$ cat src/rtl/alu_pkg.sv
// Shared opcode encodings, handshake FSM states and opcode helpers for alu_mc.
package alu_pkg;

    localparam logic [3:0] OP_ADD  = 4'b0000;
    localparam logic [3:0] OP_SUB  = 4'b0001;
    localparam logic [3:0] OP_AND  = 4'b0010;
    localparam logic [3:0] OP_OR   = 4'b0011;
    localparam logic [3:0] OP_XOR  = 4'b0100;
    localparam logic [3:0] OP_SLT  = 4'b0101;
    localparam logic [3:0] OP_SLTU = 4'b0110;
    localparam logic [3:0] OP_SLL  = 4'b0111;
    localparam logic [3:0] OP_SRL  = 4'b1000;
    localparam logic [3:0] OP_SRA  = 4'b1001;
    localparam logic [3:0] OP_MUL  = 4'b1010;
    localparam logic [3:0] OP_DIVU = 4'b1011;
    localparam logic [3:0] OP_REMU = 4'b1100;

    typedef enum logic [1:0] {
        ST_IDLE = 2'd0,
        ST_RUN  = 2'd1,
        ST_DONE = 2'd2
    } state_t;

    function automatic logic is_iter(input logic [3:0] sel);
        return (sel == OP_MUL) || (sel == OP_DIVU) || (sel == OP_REMU);
    endfunction

endpackage

$ cat src/rtl/alu_iter_unit.sv
// Shared iterative engine: shift-add multiplier and restoring divider, one step per cycle.
module alu_iter_unit
    import alu_pkg::*;
#(
    parameter int unsigned WIDTH = 32
) (
    input  logic             clk,
    input  logic             rst,
    input  logic             start,
    input  logic [3:0]       op,
    input  logic [WIDTH-1:0] a,
    input  logic [WIDTH-1:0] b,
    output logic [WIDTH-1:0] result,
    output logic             done
);

    localparam int unsigned CW = $clog2(WIDTH);

    logic             busy;
    logic [CW-1:0]    count;
    logic [3:0]       op_q;
    // x: multiplicand / dividend-then-quotient, y: multiplier / divisor, p: product / remainder
    logic [WIDTH-1:0] x_q, y_q, p_q;
    logic [WIDTH-1:0] x_nxt, y_nxt, p_nxt;
    logic [WIDTH:0]   rem_sh, diff;

    always_comb begin
        rem_sh = {p_q, x_q[WIDTH-1]};
        diff   = rem_sh - {1'b0, y_q};
        x_nxt  = x_q;
        y_nxt  = y_q;
        p_nxt  = p_q;
        if (op_q == OP_MUL) begin
            p_nxt = p_q + (y_q[0] ? x_q : '0);
            x_nxt = x_q << 1;
            y_nxt = y_q >> 1;
        end else if (!diff[WIDTH]) begin
            // A zero divisor always takes this branch: quotient all-ones, remainder = dividend
            p_nxt = diff[WIDTH-1:0];
            x_nxt = {x_q[WIDTH-2:0], 1'b1};
        end else begin
            p_nxt = rem_sh[WIDTH-1:0];
            x_nxt = {x_q[WIDTH-2:0], 1'b0};
        end
        result = (op_q == OP_DIVU) ? x_nxt : p_nxt;
        done   = busy && (count == CW'(WIDTH - 1));
    end

    always_ff @(posedge clk or posedge rst) begin
        if (rst) begin
            busy  <= 1'b0;
            count <= '0;
            op_q  <= OP_MUL;
            x_q   <= '0;
            y_q   <= '0;
            p_q   <= '0;
        end else if (start) begin
            busy  <= 1'b1;
            count <= '0;
            op_q  <= op;
            x_q   <= a;
            y_q   <= b;
            p_q   <= '0;
        end else if (busy) begin
            x_q <= x_nxt;
            y_q <= y_nxt;
            p_q <= p_nxt;
            if (done) begin
                busy  <= 1'b0;
                count <= '0;
            end else begin
                count <= count + CW'(1);
            end
        end
    end

endmodule

$ cat src/rtl/alu_mc.sv
// Multi-cycle ALU: handshake FSM, single-cycle datapath and registered result.
module alu_mc
    import alu_pkg::*;
#(
    parameter int unsigned WIDTH = 32,
    parameter int unsigned SEL_W = 4
) (
    input  logic             clk,
    input  logic             rst,
    input  logic             in_valid,
    output logic             in_ready,
    input  logic [WIDTH-1:0] in0,
    input  logic [WIDTH-1:0] in1,
    input  logic [SEL_W-1:0] sel,
    output logic             out_valid,
    output logic [WIDTH-1:0] out,
    output logic             out_zero
);

    localparam int unsigned SH_W = $clog2(WIDTH);

    state_t           state, state_nxt;
    logic             iter_start, single_xfer, iter_done;
    logic [WIDTH-1:0] alu_res, iter_res;
    logic [SH_W-1:0]  shamt;

    alu_iter_unit #(.WIDTH(WIDTH)) u_iter (
        .clk    (clk),
        .rst    (rst),
        .start  (iter_start),
        .op     (sel),
        .a      (in0),
        .b      (in1),
        .result (iter_res),
        .done   (iter_done)
    );

    always_comb begin
        shamt   = in1[SH_W-1:0];
        alu_res = '0;
        case (sel)
            OP_ADD:  alu_res = in0 + in1;
            OP_SUB:  alu_res = in0 - in1;
            OP_AND:  alu_res = in0 & in1;
            OP_OR:   alu_res = in0 | in1;
            OP_XOR:  alu_res = in0 ^ in1;
            OP_SLT:  alu_res = {{(WIDTH-1){1'b0}}, ($signed(in0) < $signed(in1))};
            OP_SLTU: alu_res = {{(WIDTH-1){1'b0}}, (in0 < in1)};
            OP_SLL:  alu_res = in0 << shamt;
            OP_SRL:  alu_res = in0 >> shamt;
            OP_SRA:  alu_res = $signed(in0) >>> shamt;
            default: alu_res = '0;
        endcase
    end

    always_ff @(posedge clk or posedge rst) begin
        if (rst) state <= ST_IDLE;
        else     state <= state_nxt;
    end

    always_comb begin
        state_nxt   = state;
        in_ready    = 1'b0;
        iter_start  = 1'b0;
        single_xfer = 1'b0;
        case (state)
            ST_IDLE: begin
                in_ready = 1'b1;
                if (in_valid) begin
                    if (is_iter(sel)) begin
                        iter_start = 1'b1;
                        state_nxt  = ST_RUN;
                    end else begin
                        single_xfer = 1'b1;
                    end
                end
            end
            ST_RUN:  if (iter_done) state_nxt = ST_DONE;
            ST_DONE: state_nxt = ST_IDLE;
            default: state_nxt = ST_IDLE;
        endcase
    end

    always_ff @(posedge clk or posedge rst) begin
        if (rst) begin
            out       <= '0;
            out_zero  <= 1'b1;
            out_valid <= 1'b0;
        end else begin
            out_valid <= 1'b0;
            if (single_xfer) begin
                out       <= alu_res;
                out_zero  <= (alu_res == '0);
                out_valid <= 1'b1;
            end else if ((state == ST_RUN) && iter_done) begin
                out       <= iter_res;
                out_zero  <= (iter_res == '0);
                out_valid <= 1'b1;
            end
        end
    end

endmodule

$ cat config.mk
export PLATFORM = ihp-sg13g2
export DESIGN_NAME = alu_mc
export DESIGN_NICKNAME = d
export VERILOG_FILES = /design/src/rtl/alu_pkg.sv /design/src/rtl/alu_iter_unit.sv /design/src/rtl/alu_mc.sv
export SDC_FILE = /design/constraint.sdc
export NUM_CORES = 1
export LEC_CHECK = 0
export BUFFER_PORTS_ARGS = -buffer_cell sg13g2_buf_4
export CORE_MARGIN = 22
export CORE_UTILIZATION = 52
export CTS_BUF_LIST = sg13g2_buf_2
export DETAILED_ROUTE_END_ITERATION = 8
export PLACE_DENSITY = 0.69
export SKIP_CTS_REPAIR_TIMING = 1
export SLEW_MARGIN = 20
export SYNTH_ARGS = -nofsm -noshare
export SYNTH_HDL_FRONTEND = slang
export SYNTH_HIERARCHICAL = 1
export SYNTH_SLANG_ARGS = --single-unit
$ cat constraint.sdc
create_clock -name clk -period 4.4 [get_ports clk]
set_input_delay 0.22 -clock clk [delete_from_list [all_inputs] [get_ports clk]]
set_output_delay 0.22 -clock clk [all_outputs]
set_load 0.005 [all_outputs]
$ cat ihp-sg13g2_excerpts/config.mk
# Some lines of ihp-sg13g2/config.mk
# A value set with ?= is a default, which the design's own settings replace.
export DONT_USE_CELLS += \
sg13g2_lgcp_1 \
sg13g2_sighold \
sg13g2_slgcp_1 \
sg13g2_dfrbp_2
export IO_PLACER_V ?= Metal2
export IO_PLACER_H ?= Metal3
export MIN_ROUTING_LAYER    ?= Metal2
export MAX_ROUTING_LAYER    ?= Metal5
$ cat ihp-sg13g2_excerpts/tech.lef
# Some lines of ihp-sg13g2/lef/sg13g2_tech.lef
LAYER Metal1
  TYPE ROUTING ;
  DIRECTION HORIZONTAL ;
  PITCH 0.42 ;
  WIDTH 0.16 ;
END Metal1
LAYER Metal2
  TYPE ROUTING ;
  DIRECTION VERTICAL ;
  PITCH 0.48 ;
  WIDTH 0.20 ;
END Metal2
LAYER Metal3
  TYPE ROUTING ;
  DIRECTION HORIZONTAL ;
  PITCH 0.42 ;
  WIDTH 0.20 ;
END Metal3
LAYER Metal4
  TYPE ROUTING ;
  DIRECTION VERTICAL ;
  PITCH 0.48 ;
  WIDTH 0.20 ;
END Metal4
LAYER Metal5
  TYPE ROUTING ;
  DIRECTION HORIZONTAL ;
  PITCH 0.42 ;
  WIDTH 0.20 ;
END Metal5
# Some lines of ihp-sg13g2/lef/sg13g2_stdcell.lef
SITE CoreSite
  CLASS CORE ;
  SIZE 0.48 BY 3.78 ;
END CoreSite
$ cat ihp-sg13g2_excerpts/setRC.tcl
# Some lines of ihp-sg13g2/setRC.tcl
# Resistance in kohm and capacitance in pF, per um of wire. Final timing uses extracted values instead.
set_layer_rc -layer Metal2 -resistance 2.53519E-03 -capacitance 1.69121E-04
set_layer_rc -layer Metal3 -resistance 1.54329E-03 -capacitance 1.82832E-04
set_layer_rc -layer Metal4 -resistance 6.31424E-04 -capacitance 1.66454E-04
set_layer_rc -layer Metal5 -resistance 6.84051E-04 -capacitance 8.57431E-05
set_wire_rc -signal -resistance 2.07259E-03 -capacitance 1.73072E-04
set_wire_rc -clock -resistance 2.48603E-03 -capacitance 1.44812E-04
$ cat ihp-sg13g2_excerpts/cells.lib
/* An excerpt, not the whole library; the values are those that the flow read. It holds, for a
   selection of cell families, the type with the most total area after synthesis of the first run.
   It also covers part of the worst setup path after layout of the first run. Some of that path's
   arcs have their delay table, in full. Where several tables fit an arc's edges, the slowest sets
   its delay; tables that set no delay on this path are left out. Everything else is left out. */
/* ihp-sg13g2/lib/sg13g2_stdcell_typ_1p20V_25C.lib */
library (sg13g2_stdcell_typ_1p20V_25C) {
  delay_model : table_lookup;
  capacitive_load_unit (1,pf);
  leakage_power_unit : "1pW";
  time_unit : "1ns";
  voltage_unit : "1V";
  nom_temperature : 25;
  nom_voltage : 1.2;
  operating_conditions (sg13g2_stdcell_typ_1p20V_25C) {
    process : 1;
    temperature : 25;
    voltage : 1.2;
  }
  lu_table_template (TIMING_DELAY_7x7ds1) {
    variable_1 : input_net_transition;
    variable_2 : total_output_net_capacitance;
  }
  cell (sg13g2_a21oi_1) {
    area : 9.072;
    cell_leakage_power : 114.477;
    pin (Y) {
      direction : "output";
      function : "!((A1*A2)+B1)";
    }
    pin (A1) {
      direction : "input";
      capacitance : 0.00301392;
    }
    pin (A2) {
      direction : "input";
      capacitance : 0.00304949;
    }
    pin (B1) {
      direction : "input";
      capacitance : 0.00287829;
    }
  }
  cell (sg13g2_a22oi_1) {
    area : 10.8486;
    pin (Y) {
      direction : "output";
      function : "!((A1*A2)+(B1*B2))";
      timing () {
        related_pin : "B1";
        timing_sense : negative_unate;
        timing_type : combinational;
        when : "(A1 * !A2)";
        cell_rise (TIMING_DELAY_7x7ds1) {
          index_1 ("0.0186, 0.0966, 0.174, 0.3294, 0.6408, 1.263, 2.5074");
          index_2 ("0.001, 0.0234, 0.039, 0.0648, 0.108, 0.18, 0.3");
          values ( \
            "0.0570122, 0.189285, 0.279486, 0.428416, 0.677611, 1.09264, 1.78424", \
            "0.0875936, 0.225227, 0.315707, 0.46484, 0.714441, 1.12967, 1.82213", \
            "0.108453, 0.259634, 0.350844, 0.499918, 0.749359, 1.16515, 1.85599", \
            "0.1374, 0.321113, 0.41991, 0.572738, 0.822456, 1.23777, 1.92887", \
            "0.176961, 0.416226, 0.535882, 0.70812, 0.969771, 1.38781, 2.07851", \
            "0.227735, 0.547114, 0.701041, 0.916426, 1.22169, 1.67299, 2.37297", \
            "0.292571, 0.718108, 0.926576, 1.20906, 1.60081, 2.14383, 2.92616" \
          );
        }
      }
    }
    pin (A1) {
      direction : "input";
      capacitance : 0.00310361;
    }
    pin (A2) {
      direction : "input";
      capacitance : 0.00309569;
    }
    pin (B1) {
      direction : "input";
      capacitance : 0.00303787;
    }
    pin (B2) {
      direction : "input";
      capacitance : 0.00301539;
    }
  }
  cell (sg13g2_buf_1) {
    area : 7.2576;
    cell_leakage_power : 110.317;
    pin (X) {
      direction : "output";
      function : "A";
    }
    pin (A) {
      direction : "input";
      capacitance : 0.00226339;
    }
  }
  cell (sg13g2_dfrbpq_1) {
    area : 48.9888;
    cell_leakage_power : 510.516;
    pin (Q) {
      direction : "output";
      function : "IQ";
    }
    pin (CLK) {
      direction : "input";
      capacitance : 0.00276968;
    }
    pin (D) {
      direction : "input";
      capacitance : 0.00141962;
    }
    pin (RESET_B) {
      direction : "input";
      capacitance : 0.00508666;
    }
    ff (IQ,IQN) {
      clear : "RESET_B'";
      clocked_on : "CLK";
      next_state : "D";
    }
  }
  cell (sg13g2_mux2_1) {
    area : 18.144;
    pin (X) {
      direction : "output";
      function : "(!S*A0)+(S*A1)";
      timing () {
        related_pin : "S";
        timing_sense : negative_unate;
        timing_type : combinational;
        when : "(A0 * !A1)";
        cell_fall (TIMING_DELAY_7x7ds1) {
          index_1 ("0.0186, 0.0966, 0.174, 0.3294, 0.6408, 1.263, 2.5074");
          index_2 ("0.001, 0.0234, 0.039, 0.0648, 0.108, 0.18, 0.3");
          values ( \
            "0.138607, 0.204684, 0.240811, 0.299048, 0.395457, 0.555442, 0.821987", \
            "0.171992, 0.237997, 0.274246, 0.332492, 0.428918, 0.58914, 0.855724", \
            "0.193266, 0.259153, 0.295551, 0.353757, 0.450214, 0.610351, 0.876965", \
            "0.223782, 0.289763, 0.326061, 0.384371, 0.480781, 0.640974, 0.90745", \
            "0.268417, 0.334422, 0.370815, 0.429111, 0.525507, 0.685743, 0.952196", \
            "0.330238, 0.396961, 0.433315, 0.491585, 0.588106, 0.748273, 1.01484", \
            "0.412935, 0.481315, 0.517845, 0.576458, 0.672935, 0.833431, 1.0999" \
          );
        }
      }
    }
    pin (A0) {
      direction : "input";
      capacitance : 0.00278055;
    }
    pin (A1) {
      direction : "input";
      capacitance : 0.00288461;
    }
    pin (S) {
      direction : "input";
      capacitance : 0.00505031;
    }
  }
  cell (sg13g2_nand4_1) {
    area : 10.8864;
    pin (Y) {
      direction : "output";
      function : "!(A*B*C*D)";
      timing () {
        related_pin : "D";
        timing_sense : negative_unate;
        timing_type : combinational;
        cell_fall (TIMING_DELAY_7x7ds1) {
          index_1 ("0.0186, 0.0966, 0.174, 0.3294, 0.6408, 1.263, 2.5074");
          index_2 ("0.001, 0.0234, 0.039, 0.0648, 0.108, 0.18, 0.3");
          values ( \
            "0.0829563, 0.26089, 0.383439, 0.585524, 0.924268, 1.4886, 2.429", \
            "0.108794, 0.289985, 0.412895, 0.615797, 0.954387, 1.51909, 2.45905", \
            "0.1265, 0.313436, 0.436884, 0.639755, 0.978807, 1.54337, 2.48389", \
            "0.15249, 0.354015, 0.480567, 0.684932, 1.02435, 1.58912, 2.53059", \
            "0.187634, 0.422377, 0.557601, 0.77073, 1.11463, 1.68012, 2.62139", \
            "0.228723, 0.531543, 0.685669, 0.918641, 1.28188, 1.86062, 2.80524", \
            "0.284925, 0.693449, 0.885356, 1.15815, 1.56272, 2.18255, 3.1595" \
          );
        }
      }
    }
    pin (A) {
      direction : "input";
      capacitance : 0.00287103;
    }
    pin (B) {
      direction : "input";
      capacitance : 0.00301034;
    }
    pin (C) {
      direction : "input";
      capacitance : 0.00302907;
    }
    pin (D) {
      direction : "input";
      capacitance : 0.00299934;
    }
  }
  cell (sg13g2_o21ai_1) {
    area : 9.072;
    cell_leakage_power : 126.64;
    pin (Y) {
      direction : "output";
      function : "!((A1+A2)*B1)";
    }
    pin (A1) {
      direction : "input";
      capacitance : 0.00337155;
    }
    pin (A2) {
      direction : "input";
      capacitance : 0.0033406;
    }
    pin (B1) {
      direction : "input";
      capacitance : 0.00320963;
    }
  }
}
The excerpt's cells in the synthesized netlist of the first run
{ "synth_cell_usage": {"columns": ["cell_type", "count", "area_um2"], "rows": [
  ["dfrbpq_1", 142, 6956.4],
  ["o21ai_1", 378, 3429.2],
  ["a21oi_1", 315, 2857.7],
  ["buf_1", 356, 2583.7],
  ["mux2_1", 135, 2449.4],
  ["a22oi_1", 88, 954.7],
  ["nand4_1", 38, 413.7],
  ["other types (32)", 1877, 19737.0],
  ["total", 3329, 39381.9]
]} }

Slew, load and delay along the final worst setup path of the first run
Extracted parasitics: loads include the wires, and delays are computed at the effective capacitance, not at the whole load.
{ "layout_launch": {"kind": "register to register", "launch_clock_arrival_ns": 0.4612} }
{ "layout_arcs": {"columns": ["cell_type", "arc", "edge_in_out", "wire_delay_in_ns", "input_transition_ns", "load_cap_pF", "cell_delay_ns"], "rows": [
  ["dfrbpq_1", "CLK->Q", "rise->fall", 0.0000, 0.0591, 0.0382, 0.2608],
  ["nor2b_2", "B_N->Y", "fall->fall", 0.0010, 0.1222, 0.0152, 0.1339],
  ["a221oi_1", "B2->Y", "fall->rise", 0.0001, 0.0512, 0.0149, 0.2440],
  ["o21ai_1", "A1->Y", "rise->fall", 0.0002, 0.2445, 0.0170, 0.1914],
  ["a21o_1", "A2->X", "fall->fall", 0.0002, 0.1402, 0.0090, 0.1675],
  ["a221oi_1", "B2->Y", "fall->rise", 0.0000, 0.0447, 0.0266, 0.3447],
  ["o21ai_1", "A2->Y", "rise->fall", 0.0012, 0.3842, 0.0256, 0.2674],
  ["a21oi_2", "A1->Y", "fall->rise", 0.0003, 0.1969, 0.0289, 0.1812],
  ["o21ai_1", "A2->Y", "rise->fall", 0.0002, 0.1489, 0.0037, 0.0855],
  ["a22oi_1", "B1->Y", "fall->rise", 0.0000, 0.0525, 0.0173, 0.1680],
  ["xnor2_1", "A->Y", "rise->rise", 0.0003, 0.1777, 0.0420, 0.3555],
  ["buf_2", "A->X", "rise->rise", 0.0016, 0.3670, 0.0675, 0.2641],
  ["mux2_1", "S->X", "rise->fall", 0.0026, 0.1455, 0.0125, 0.2191],
  ["o21ai_1", "A1->Y", "fall->rise", 0.0000, 0.0615, 0.0110, 0.1530],
  ["o21ai_1", "B1->Y", "rise->fall", 0.0002, 0.1448, 0.0100, 0.1092],
  ["nor4_1", "C->Y", "fall->rise", 0.0001, 0.0870, 0.0123, 0.2535],
  ["nand4_1", "D->Y", "rise->fall", 0.0002, 0.2564, 0.0125, 0.2402],
  ["or3_1", "B->X", "fall->fall", 0.0004, 0.1848, 0.0135, 0.2222],
  ["o21ai_1", "B1->Y", "fall->rise", 0.0002, 0.0679, 0.0053, 0.0587],
  ["a22oi_1", "A2->Y", "rise->fall", 0.0001, 0.1054, 0.0022, 0.0864]
]} }
{ "layout_capture": {"t_arrival_ns": 4.4769, "required_time_ns": 4.7358, "slack_ns": 0.2589} }

==> impl_metrics.env, run 1 <==
export IMPL_whs_path_depth=4
export IMPL_ys_ff_latch=142
export IMPL_vias=26300
export IMPL_power_mw=3.06
export IMPL_syn_nets=3400
export IMPL_path_class="flop to flop"
export IMPL_grt_max_degree=17
export IMPL_drc=0
export IMPL_route_metal3_wl_um=51300
export IMPL_r2r_slack_ns=0.26
export IMPL_dp_hpwl_um=99400
export IMPL_grt_pass1_wl_um=175000
export IMPL_clk_latency_ns=0.48
export IMPL_final_core_util_pct=54.4
export IMPL_htreeDepth=5
export IMPL_antenna_cells=0
export IMPL_first_pass_iters=5
export IMPL_fin_crit_ns=4.14
export IMPL_whs_ns=0.0597
export IMPL_seq_area_frac_synth_pct=17.7
export IMPL_drive_gt1_share_pct=5.06
export IMPL_worstSetupPathDepth=19
export IMPL_vdd_drop_max_uv=2080
export IMPL_ys_flop_type="dfrbpq_1"
export IMPL_grt_overflow_total=0
export IMPL_synth_cell_type_count=39
export IMPL_p_leak_nw=2310
export IMPL_wl_um=119000
export IMPL_coreArea_mm2=0.0749
export IMPL_clock_sinks=142
export IMPL_gp_congestion=0.635
export IMPL_initial_core_util_pct=52.6
export IMPL_area_growth_pct=3.43
export IMPL_via_per_inst=7.65
export IMPL_crit_chain="nor2b_2 -> a221oi_1 -> o21ai_1 -> a21o_1 -> a221oi_1 -> o21ai_1 -> a21oi_2 -> o21ai_1 -> a22oi_1 -> xnor2_1 -> buf_2 -> mux2_1 -> o21ai_1 -> o21ai_1 -> nor4_1 -> nand4_1 -> or3_1 -> o21ai_1 -> a22oi_1"
export IMPL_cts_made_buffers=49
export IMPL_r2r_cells=19
export IMPL_max_cap_violations=0
export IMPL_nWellTaps=0
export IMPL_io_buffer_count=105
export IMPL_rows=72
export IMPL_route_antenna_remaining_nets=0
export IMPL_critical_path_max_stage_delay_ns=0.36
export IMPL_slew_headroom_pct=72.1
export IMPL_grt_pass1_vias=23600
export IMPL_cts_tree="built"
export IMPL_cts_max_path_buffers=3
export IMPL_drt_wirelength_per_cell_um=34.7
export IMPL_path_delay_family="compound AO/OA/AOI/OAI gates"
export IMPL_path_clk_slew_ns=0.06
export IMPL_hp_class="primary input to flop"
export IMPL_skew_ns=0.0413
export IMPL_ios=106
export IMPL_postSynthCellCount=3329
export IMPL_critPathArrivalTime_ns=4.48
export IMPL_slew_viol_final=0
export IMPL_syn_area_mm2=0.0394
export IMPL_synth_avg_cell_area_um2=11.8
export IMPL_cp_required_ns=4.74
export IMPL_critPathMaxFanout=8
export IMPL_setup_viol=0
export IMPL_fmax_ghz=0.241
export IMPL_drv_fanout=1
export IMPL_failed_checks="max-fanout violations"
export IMPL_grt_usage_pct=14.7
export IMPL_period_share_pct=94.1
export IMPL_wl_metal2_um=53400
export IMPL_antenna_found_initial=0
export IMPL_critPathBufInv=1
export IMPL_path_common_cell="o21ai_1"
export IMPL_status="finished, violations left"
export IMPL_slowest_stage="xnor2_1"
export IMPL_fp_dieW_um=319
export IMPL_metal4_length_um=14300
export IMPL_hold_viol_final=0
export IMPL_ys_warn_count=4
export IMPL_cts_root_buf="buf_2"
export IMPL_die_h_um=319
export IMPL_worst_pin_slew_ns=0.699
export IMPL_grt_setup_unrepaired="no"
export IMPL_die_area_mm2=0.102
export IMPL_fin_setup_tns_ns=0
export IMPL_critPathLaunchType="flop"
export IMPL_power_density_mw_per_mm2=75.2
export IMPL_fin_nets=3500
export IMPL_crit_path_end_kind="flop"
export IMPL_drt_iter0_markers=2689
==> state kept, by name, summed over array words and instances (netlist names) <==
register / cells
out: 32
u_iter/p_q: 32
u_iter/x_q: 32
u_iter/y_q: 32
u_iter/count: 5
u_iter/op_q: 4
state: 2
out_valid: 1
out_zero: 1
u_iter/busy: 1
==> power by group <==
group          total, mW  internal [mW]  switching (mW)
registers           1.63           1.63               0
logic              0.840          0.339           0.501
clock network      0.592          0.230           0.360
total               3.06           2.20           0.861
==> worst paths after layout <==
check,startpoint,end
setup / recovery,u_iter/y_q[0]$_DFFE_PP0P_,out_zero$_DFFE_PP1P_
hold / removal,in1[5],u_iter/y_q[5]$_DFFE_PP0P_
setup reg to reg,u_iter/y_q[0]$_DFFE_PP0P_,out_zero$_DFFE_PP1P_
hold reg to reg,u_iter/op_q[1]$_DFFE_PP1P_,u_iter/op_q[1]$_DFFE_PP1P_
max in group asynchronous,rst,u_iter/x_q[9]$_DFFE_PP0P_
min in group asynchronous,rst,out[24]$_DFFE_PP0P_
==> area by class of cell <==
class                   instances  area (um^2)
clock buffers                  49          445
clock inverters                14         76.2
fillers                      4456        34100
inverters                     129          706
multi-input cells            2607        27900
flip-flops and latches        142         6960
repair buffers                500         4660
==> logic make-up (layout without fill, tap and decap cells) <==
kind of cell | after synthesis | count (layout) | synth area share (%)
AOI/OAI and AO/OA | 937 | 937 | 23.9
xor gates and xnor gates | 144 | 144 | 5.31
and+or+nand+nor | 1329 | 1329 | 29.4
muxes | 197 | 197 | 12.2
buffers and inverters | 580 | 692 | 11.5
DFF | 142 | 142 | 17.7
==> tightest hold or removal path, cell delays in order <==
cell,delay (ns)
buf_4,0.06
and2_1,0.09
a21oi_1,0.06
o21ai_1,0.05
==> layer usage <==
metal | vias up | track usage [%] | share of wire (%)
Metal5 | - | 0.0134 | 0.42
Metal4 | 81 | 1.62 | 12
Metal3 | 2045 | 22.4 | 43
Metal2 | 12200 | 36.4 | 45
Metal1 | 12000 | - | -
==> placed cells by master, fill, tap and decap left out, types with 74 or more instances in the layout <==
| cell | synthesis | layout |
|---|---|---|
| mux2_1 | 135 | 135 |
| buf_4 | 26 | 105 |
| and2_1 | 106 | 106 |
| dfrbpq_1 | 142 | 142 |
| nor2b_1 | 74 | 74 |
| xnor2_1 | 89 | 89 |
| buf_1 | 356 | 364 |
| nor2_1 | 266 | 266 |
| o21ai_1 | 378 | 378 |
| nand3_1 | 104 | 104 |
| nand2_1 | 344 | 344 |
| nand2b_1 | 88 | 88 |
| a22oi_1 | 88 | 88 |
| a221oi_1 | 93 | 93 |
| nor3_1 | 109 | 109 |
| a21oi_1 | 315 | 315 |
| inv_1 | 127 | 141 |
==> metrics by stage <==
step	cell area, um^2	worst slack [ns]	instances
2_1_floorplan	39400	1.51	3329
3_3_place_gp	39700	0.511	3349
3_5_place_dp	39700	0.356	3349
4_1_cts	40300	0.325	3412
5_1_grt	40700	0.000882	3441
6_report	40700	0.259	3441
==> synthesized netlist by cell type (18+ instances only) <==
master	number	area, um^2
o21ai_1	378	3430
buf_1	356	2580
nand2_1	344	2500
a21oi_1	315	2860
nor2_1	266	1930
dfrbpq_1	142	6960
mux2_1	135	2450
inv_1	127	691
nor3_1	109	989
and2_1	106	962
nand3_1	104	943
a221oi_1	93	1350
xnor2_1	89	1290
a22oi_1	88	955
nand2b_1	88	798
nor2b_1	74	671
mux4_1	62	2360
a21o_1	61	775
buf_2	57	517
xor2_1	55	798
or2_1	50	454
nor4_1	45	490
nand4_1	38	414
and3_1	26	330
buf_4	26	377
or3_1	22	279
and4_1	18	261
Note: power is estimated with default switching activity, not from simulation.
==> run 2: changes to the inputs <==
--- a/config.mk
+++ b/config.mk
@@ -6,6 +6,7 @@
 export NUM_CORES = 1
 export LEC_CHECK = 0
 export BUFFER_PORTS_ARGS = -buffer_cell sg13g2_buf_4
+export CORE_ASPECT_RATIO = 0.5
 export CORE_MARGIN = 22
 export CORE_UTILIZATION = 52
 export CTS_BUF_LIST = sg13g2_buf_2
==> impl_metrics.env, run 2 (synthesis gave the netlist of run 1 again) <==
export IMPL_status="finished, violations left"
export IMPL_failed_checks="max-fanout violations"
export IMPL_cts_tree="built"
export IMPL_critPathMaxFanout=8
export IMPL_path_common_cell="o21ai_1"
export IMPL_slew_viol_final=0
export IMPL_drt_wirelength_per_cell_um=34.5
export IMPL_route_metal3_wl_um=57700
export IMPL_antenna_cells=0
export IMPL_drc=0
export IMPL_cts_root_buf="buf_2"
export IMPL_initial_core_util_pct=52.5
export IMPL_setup_viol=0
export IMPL_fillers=4532
export IMPL_grt_setup_unrepaired="no"
export IMPL_rows=51
export IMPL_skew_ns=0.0347
export IMPL_route_antenna_remaining_nets=0
export IMPL_final_core_util_pct=54.2
export IMPL_clk_latency_ns=0.46
export IMPL_fin_nets=3492
export IMPL_p_leak_nw=2310
export IMPL_max_cap_violations=0
export IMPL_fmax_ghz=0.253
export IMPL_crit_path_end_kind="flop"
export IMPL_hold_viol_final=0
export IMPL_drive_gt1_share_pct=5.30
export IMPL_crit_chain="nand2b_2 -> a221oi_1 -> a21oi_1 -> a221oi_1 -> a221oi_1 -> o21ai_1 -> a21oi_2 -> o21ai_1 -> a22oi_1 -> xnor2_1 -> buf_2 -> mux2_1 -> o21ai_1 -> o21ai_1 -> nor4_1 -> nand4_1 -> or3_1 -> o21ai_1 -> a22oi_1"
export IMPL_ios=106
export IMPL_via_per_inst=7.38
export IMPL_mostFrequentLayoutCell="o21ai_1"
export IMPL_slew_headroom_pct=70.8
export IMPL_antenna_found_initial=0
export IMPL_drt_iter0_markers=2237
export IMPL_cts_made_buffers=49
export IMPL_worst_pin_slew_ns=0.733
export IMPL_finish_instance_area_mm2=0.0406
export IMPL_period_share_pct=89.9
export IMPL_vdd_drop_max_uv=2480
export IMPL_multiInputGateArea_mm2=0.0279
export IMPL_coreArea_mm2=0.0750
export IMPL_io_buffer_count=105
export IMPL_grt_pass1_wl_um=173000
export IMPL_cp_required_ns=4.73
export IMPL_first_pass_iters=5
export IMPL_critical_path_max_stage_delay_ns=0.34
export IMPL_placed_area_mm2=0.0397
export IMPL_vias=25300
export IMPL_dp_hpwl_um=98200
export IMPL_grt_usage_pct=14.2
export IMPL_hp_class="primary input to flop"
export IMPL_nWellTaps=0
export IMPL_fin_setup_tns_ns=0
export IMPL_wl_metal2_um=50100
export IMPL_htreeDepth=5
export IMPL_critPathArrivalTime_ns=4.29
export IMPL_grt_pass1_vias=23600
export IMPL_grt_overflow_total=0
export IMPL_path_clk_slew_ns=0.07
export IMPL_final_cell_mix="o21ai_1, buf_1, nand2_1"
export IMPL_cts_max_path_buffers=3
export IMPL_wl_um=118000
export IMPL_slowest_stage="o21ai_1"
export IMPL_gp_congestion=0.600
export IMPL_fin_crit_ns=3.95
export IMPL_die_area_mm2=0.103
export IMPL_seqCellArea_mm2=0.00696
export IMPL_clock_sinks=142
export IMPL_drv_fanout=1
export IMPL_critPathLaunchType="flop"
export IMPL_path_class="flop to flop"
export IMPL_metal4_length_um=8720
export IMPL_area_growth_pct=3.21
export IMPL_die_h_um=239
export IMPL_grt_max_degree=17
export IMPL_power_density_mw_per_mm2=75.2
export IMPL_fp_dieW_um=433
run 2: cell count changes in the layout (fill, tap and decap cells not counted):
cell and change:
buf_8 +1, dlygate4sd3_1 -7, buf_4 +1, buf_2 +6, buf_1 -9
run 2: per-layer routing:
layer / share of wire (%) / global-route usage, % / vias up
Metal5: 1.5 / 0.595 / -
Metal2: 42 / 31.1 / 11800
Metal4: 7.4 / 0.429 / 101
Metal1: - / - / 11900
Metal3: 49 / 25.1 / 1451
run 2: final cells by class:
cell class              count  area share [%]
clock inverters            14           0.187
inverters                 129            1.74
clock buffers              49            1.09
multi-input cells        2607            68.6
flip-flops and latches    142            17.1
repair buffers            492            11.2
run 2: worst paths after layout:
kind | endpoint | cells after the start | from | slack [ns]
max in group asynchronous | u_iter/p_q[7]$_DFFE_PP0P_ | 7 | rst | 2.82
worst min-delay path | u_iter/y_q[18]$_DFFE_PP0P_ | 4 | in1[18] | 0.07
min in group asynchronous | out_zero$_DFFE_PP1P_ | 3 | rst | 0.43
worst max register to register | out_zero$_DFFE_PP1P_ | 19 | u_iter/y_q[6]$_DFFE_PP0P_ | 0.45
worst max-delay path | out_zero$_DFFE_PP1P_ | 19 | u_iter/y_q[6]$_DFFE_PP0P_ | 0.45
worst min register to register | u_iter/op_q[3]$_DFFE_PP1P_ | 2 | u_iter/op_q[3]$_DFFE_PP1P_ | 0.32
run 2: power by group:
group / switching (mW) / internal, mW
Sequential: 0 / 1.63
Combinational: 0.496 / 0.335
Clock: 0.363 / 0.229
Total: 0.859 / 2.20
run 2: critical path: cells and delay by family (launching register included):
kind	cells	cell delay (ns)
AO/OA/AOI/OAI	12	2.05
AND/OR/NAND/NOR	4	0.84
flip-flops	1	0.27
XOR/XNOR	1	0.26
buffers and inverters	1	0.22
multiplexers	1	0.20
run 2: metrics by stage:
stage	worst slack [ns]	hold slack (ns)	power [mW]	cells
4_1_cts	0.335	-0.0613	3.01	3408
5_1_grt	0.109	0.00914	3.16	3433
3_5_place_dp	0.365	0.300	2.45	3345
6_report	0.445	0.0695	3.06	3433
3_3_place_gp	0.544	0.296	2.44	3345
2_1_floorplan	1.51	0.283	2.24	3329
==> run 3: changes to the inputs <==
--- a/config.mk
+++ b/config.mk
@@ -11,7 +11,8 @@
 export CORE_UTILIZATION = 52
 export CTS_BUF_LIST = sg13g2_buf_2
 export DETAILED_ROUTE_END_ITERATION = 8
-export PLACE_DENSITY = 0.69
+export PLACE_DENSITY = 0.71
+export REMOVE_ABC_BUFFERS = 1
 export SKIP_CTS_REPAIR_TIMING = 1
 export SLEW_MARGIN = 20
 export SYNTH_ARGS = -nofsm -noshare
==> constraint.sdc (replaced) <==
create_clock -name clk -period 3.61 [get_ports clk]
set_input_delay 0.1805 -clock clk [delete_from_list [all_inputs] [get_ports clk]]
set_output_delay 0.1805 -clock clk [all_outputs]
set_load 0.005 [all_outputs]
==> impl_metrics.env, run 3 (synthesis gave the netlist of run 1 again) <==
export IMPL_startpoint="u_iter/p_q[7]$_DFFE_PP0P_"
export IMPL_grt_overflow_total=0
export IMPL_grt_max_degree=17
export IMPL_wl_um=116000
export IMPL_max_cap_violations=0
export IMPL_ios=106
export IMPL_critPathArrivalTime_ns=3.87
export IMPL_path_clk_slew_ns=0.06
export IMPL_cts_tree="built"
export IMPL_setup_viol=0
export IMPL_die_area_mm2=0.103
export IMPL_route_antenna_remaining_nets=0
export IMPL_cts_max_path_buffers=3
export IMPL_crit_reg2reg_launch="u_iter/p_q[7]$_DFFE_PP0P_"
export IMPL_io_buffer_count=105
export IMPL_drv_fanout=1
export IMPL_first_pass_iters=5
export IMPL_grt_pass1_wl_um=171000
export IMPL_r2r_cells=22
export IMPL_p_sw_mw=1.04
export IMPL_initial_core_util_pct=52.5
export IMPL_area_growth_pct=4.39
export IMPL_p_clk_share_pct=19.5
export IMPL_period_share_pct=98.3
export IMPL_cts_made_buffers=49
export IMPL_rows=51
export IMPL_vias=25400
export IMPL_failed_checks="max-fanout violations"
export IMPL_p_leak_nw=2290
export IMPL_drive_gt1_share_pct=6.30
export IMPL_fin_crit_ns=3.55
export IMPL_antenna_cells=0
export IMPL_crit_path_end_kind="flop"
export IMPL_grt_usage_pct=13.9
export IMPL_slew_viol_final=0
export IMPL_cp_required_ns=3.93
export IMPL_p_comb_share_pct=27.0
export IMPL_via_per_inst=7.29
export IMPL_final_cell_mix="buf_1, o21ai_1, nand2_1"
export IMPL_die_h_um=239
export IMPL_critPathLaunchType="flop"
export IMPL_nWellTaps=0
export IMPL_vdd_drop_max_uv=4170
export IMPL_slew_headroom_pct=68.8
export IMPL_mostFrequentLayoutCell="buf_1"
export IMPL_status="finished, violations left"
export IMPL_critPathMaxFanout=6
export IMPL_fin_nets=3549
export IMPL_p_int_mw=2.68
export IMPL_fp_dieW_um=433
export IMPL_gp_congestion=0.568
export IMPL_power_mw=3.72
export IMPL_fmax_ghz=0.282
export IMPL_drt_iter0_markers=2282
export IMPL_dp_hpwl_um=95700
export IMPL_clk_latency_ns=0.46
export IMPL_coreArea_mm2=0.0750
export IMPL_r2r_slack_ns=0.06
export IMPL_pre_cts_ws_ns=0.0671
export IMPL_swShare_pct=27.9
export IMPL_r2r_end="out_zero$_DFFE_PP1P_"
export IMPL_grt_pass1_vias=23900
export IMPL_path_class="flop to flop"
export IMPL_antenna_found_initial=0
export IMPL_power_density_mw_per_mm2=90.4
export IMPL_hold_viol_final=0
export IMPL_p_seq_share_pct=53.5
export IMPL_htreeDepth=5
export IMPL_cts_root_buf="buf_2"
export IMPL_setup_ws_ns=0.0607
export IMPL_skew_ns=0.0374
export IMPL_worst_pin_slew_ns=0.782
export IMPL_drc=0
export IMPL_clock_sinks=142
export IMPL_worstSetupEndpoint="out_zero$_DFFE_PP1P_"
export IMPL_hp_class="primary input to flop"
export IMPL_drt_wirelength_per_cell_um=33.1
[run 3: changes by cell type in the layout (fill, tap and decap cells not counted), sizes merged]
| cell | before | now |
|---|---|---|
| buf | 519 | 587 |
| dlygate4sd3 | 22 | 11 |
[run 3: worst min-delay path by stage]
stage                                    start                    endpoint  slack, ns  cells after the start
CTS                                     sel[1]  u_iter/op_q[1]$_DFFE_PP1P_      -0.10                      2
global placement    u_iter/op_q[1]$_DFFE_PP1P_  u_iter/op_q[1]$_DFFE_PP1P_       0.30                      2
detailed placement  u_iter/op_q[1]$_DFFE_PP1P_  u_iter/op_q[1]$_DFFE_PP1P_       0.30                      2
floorplan                               sel[1]  u_iter/op_q[1]$_DFFE_PP1P_       0.26                      1
finish                                 in1[30]  u_iter/y_q[30]$_DFFE_PP0P_       0.03                      4
global route                           in1[26]  u_iter/y_q[26]$_DFFE_PP0P_      0.002                      4
[run 3: layer usage]
layer	wire, um	vias to the layer above	track usage [%]
Metal2	49500	12000	30.3
Metal3	57500	1374	25.0
Metal1	-	12000	-
Metal4	8180	58	0.539
Metal5	385	-	0.0520
[run 3: layout make-up]
class                           count  area, um^2
Multi-Input combinational cell   2607       27900
Inverter                          129         706
Clock buffer                       49         445
Fill cell                        4449       33800
Timing Repair Buffer              549        4990
Clock inverter                     14        76.2
Sequential cell                   142        6960
[run 3: through the flow]
stage | util (%) | hold WS, ns | instances | TNS [ns] | area, um^2
after floorplan | - | 0.257 | 2878 | -78.51 | 35600
after global placement | 53.6 | 0.297 | 3394 | 0 | 40200
after detailed placement | 53.6 | 0.304 | 3394 | 0 | 40200
after CTS | 54.3 | -0.101 | 3457 | 0 | 40700
after global routing | 54.9 | 0.00244 | 3490 | -0.0282 | 41100
final | 54.9 | 0.0290 | 3490 | 0 | 41100
[run 3: power groups by stage]
stage          clock network, mW  registers [mW]  logic, mW
2_1_floorplan                  0            2.03      0.572
3_3_place_gp                   0            2.02      0.950
3_5_place_dp                   0            2.02      0.963
4_1_cts                    0.706            1.99      0.966
5_1_grt                    0.781            1.98       1.07
6_report                   0.724            1.99       1.00
[run 3: worst max-delay path: stages, from the launching register on]
cell	delay (ns)
dfrbpq_1	0.22
xor2_1	0.11
nor3_1	0.20
nand3_1	0.19
a21o_1	0.17
a221oi_1	0.13
buf_2	0.13
o21ai_1	0.08
buf_2	0.11
a21oi_1	0.10
a21oi_1	0.09
a22oi_1	0.18
xor2_1	0.19
buf_4	0.16
buf_1	0.12
a21oi_1	0.08
o21ai_1	0.14
a22oi_1	0.12
nor4_1	0.24
nand4_1	0.28
or3_1	0.22
o21ai_1	0.07
a22oi_1	0.10
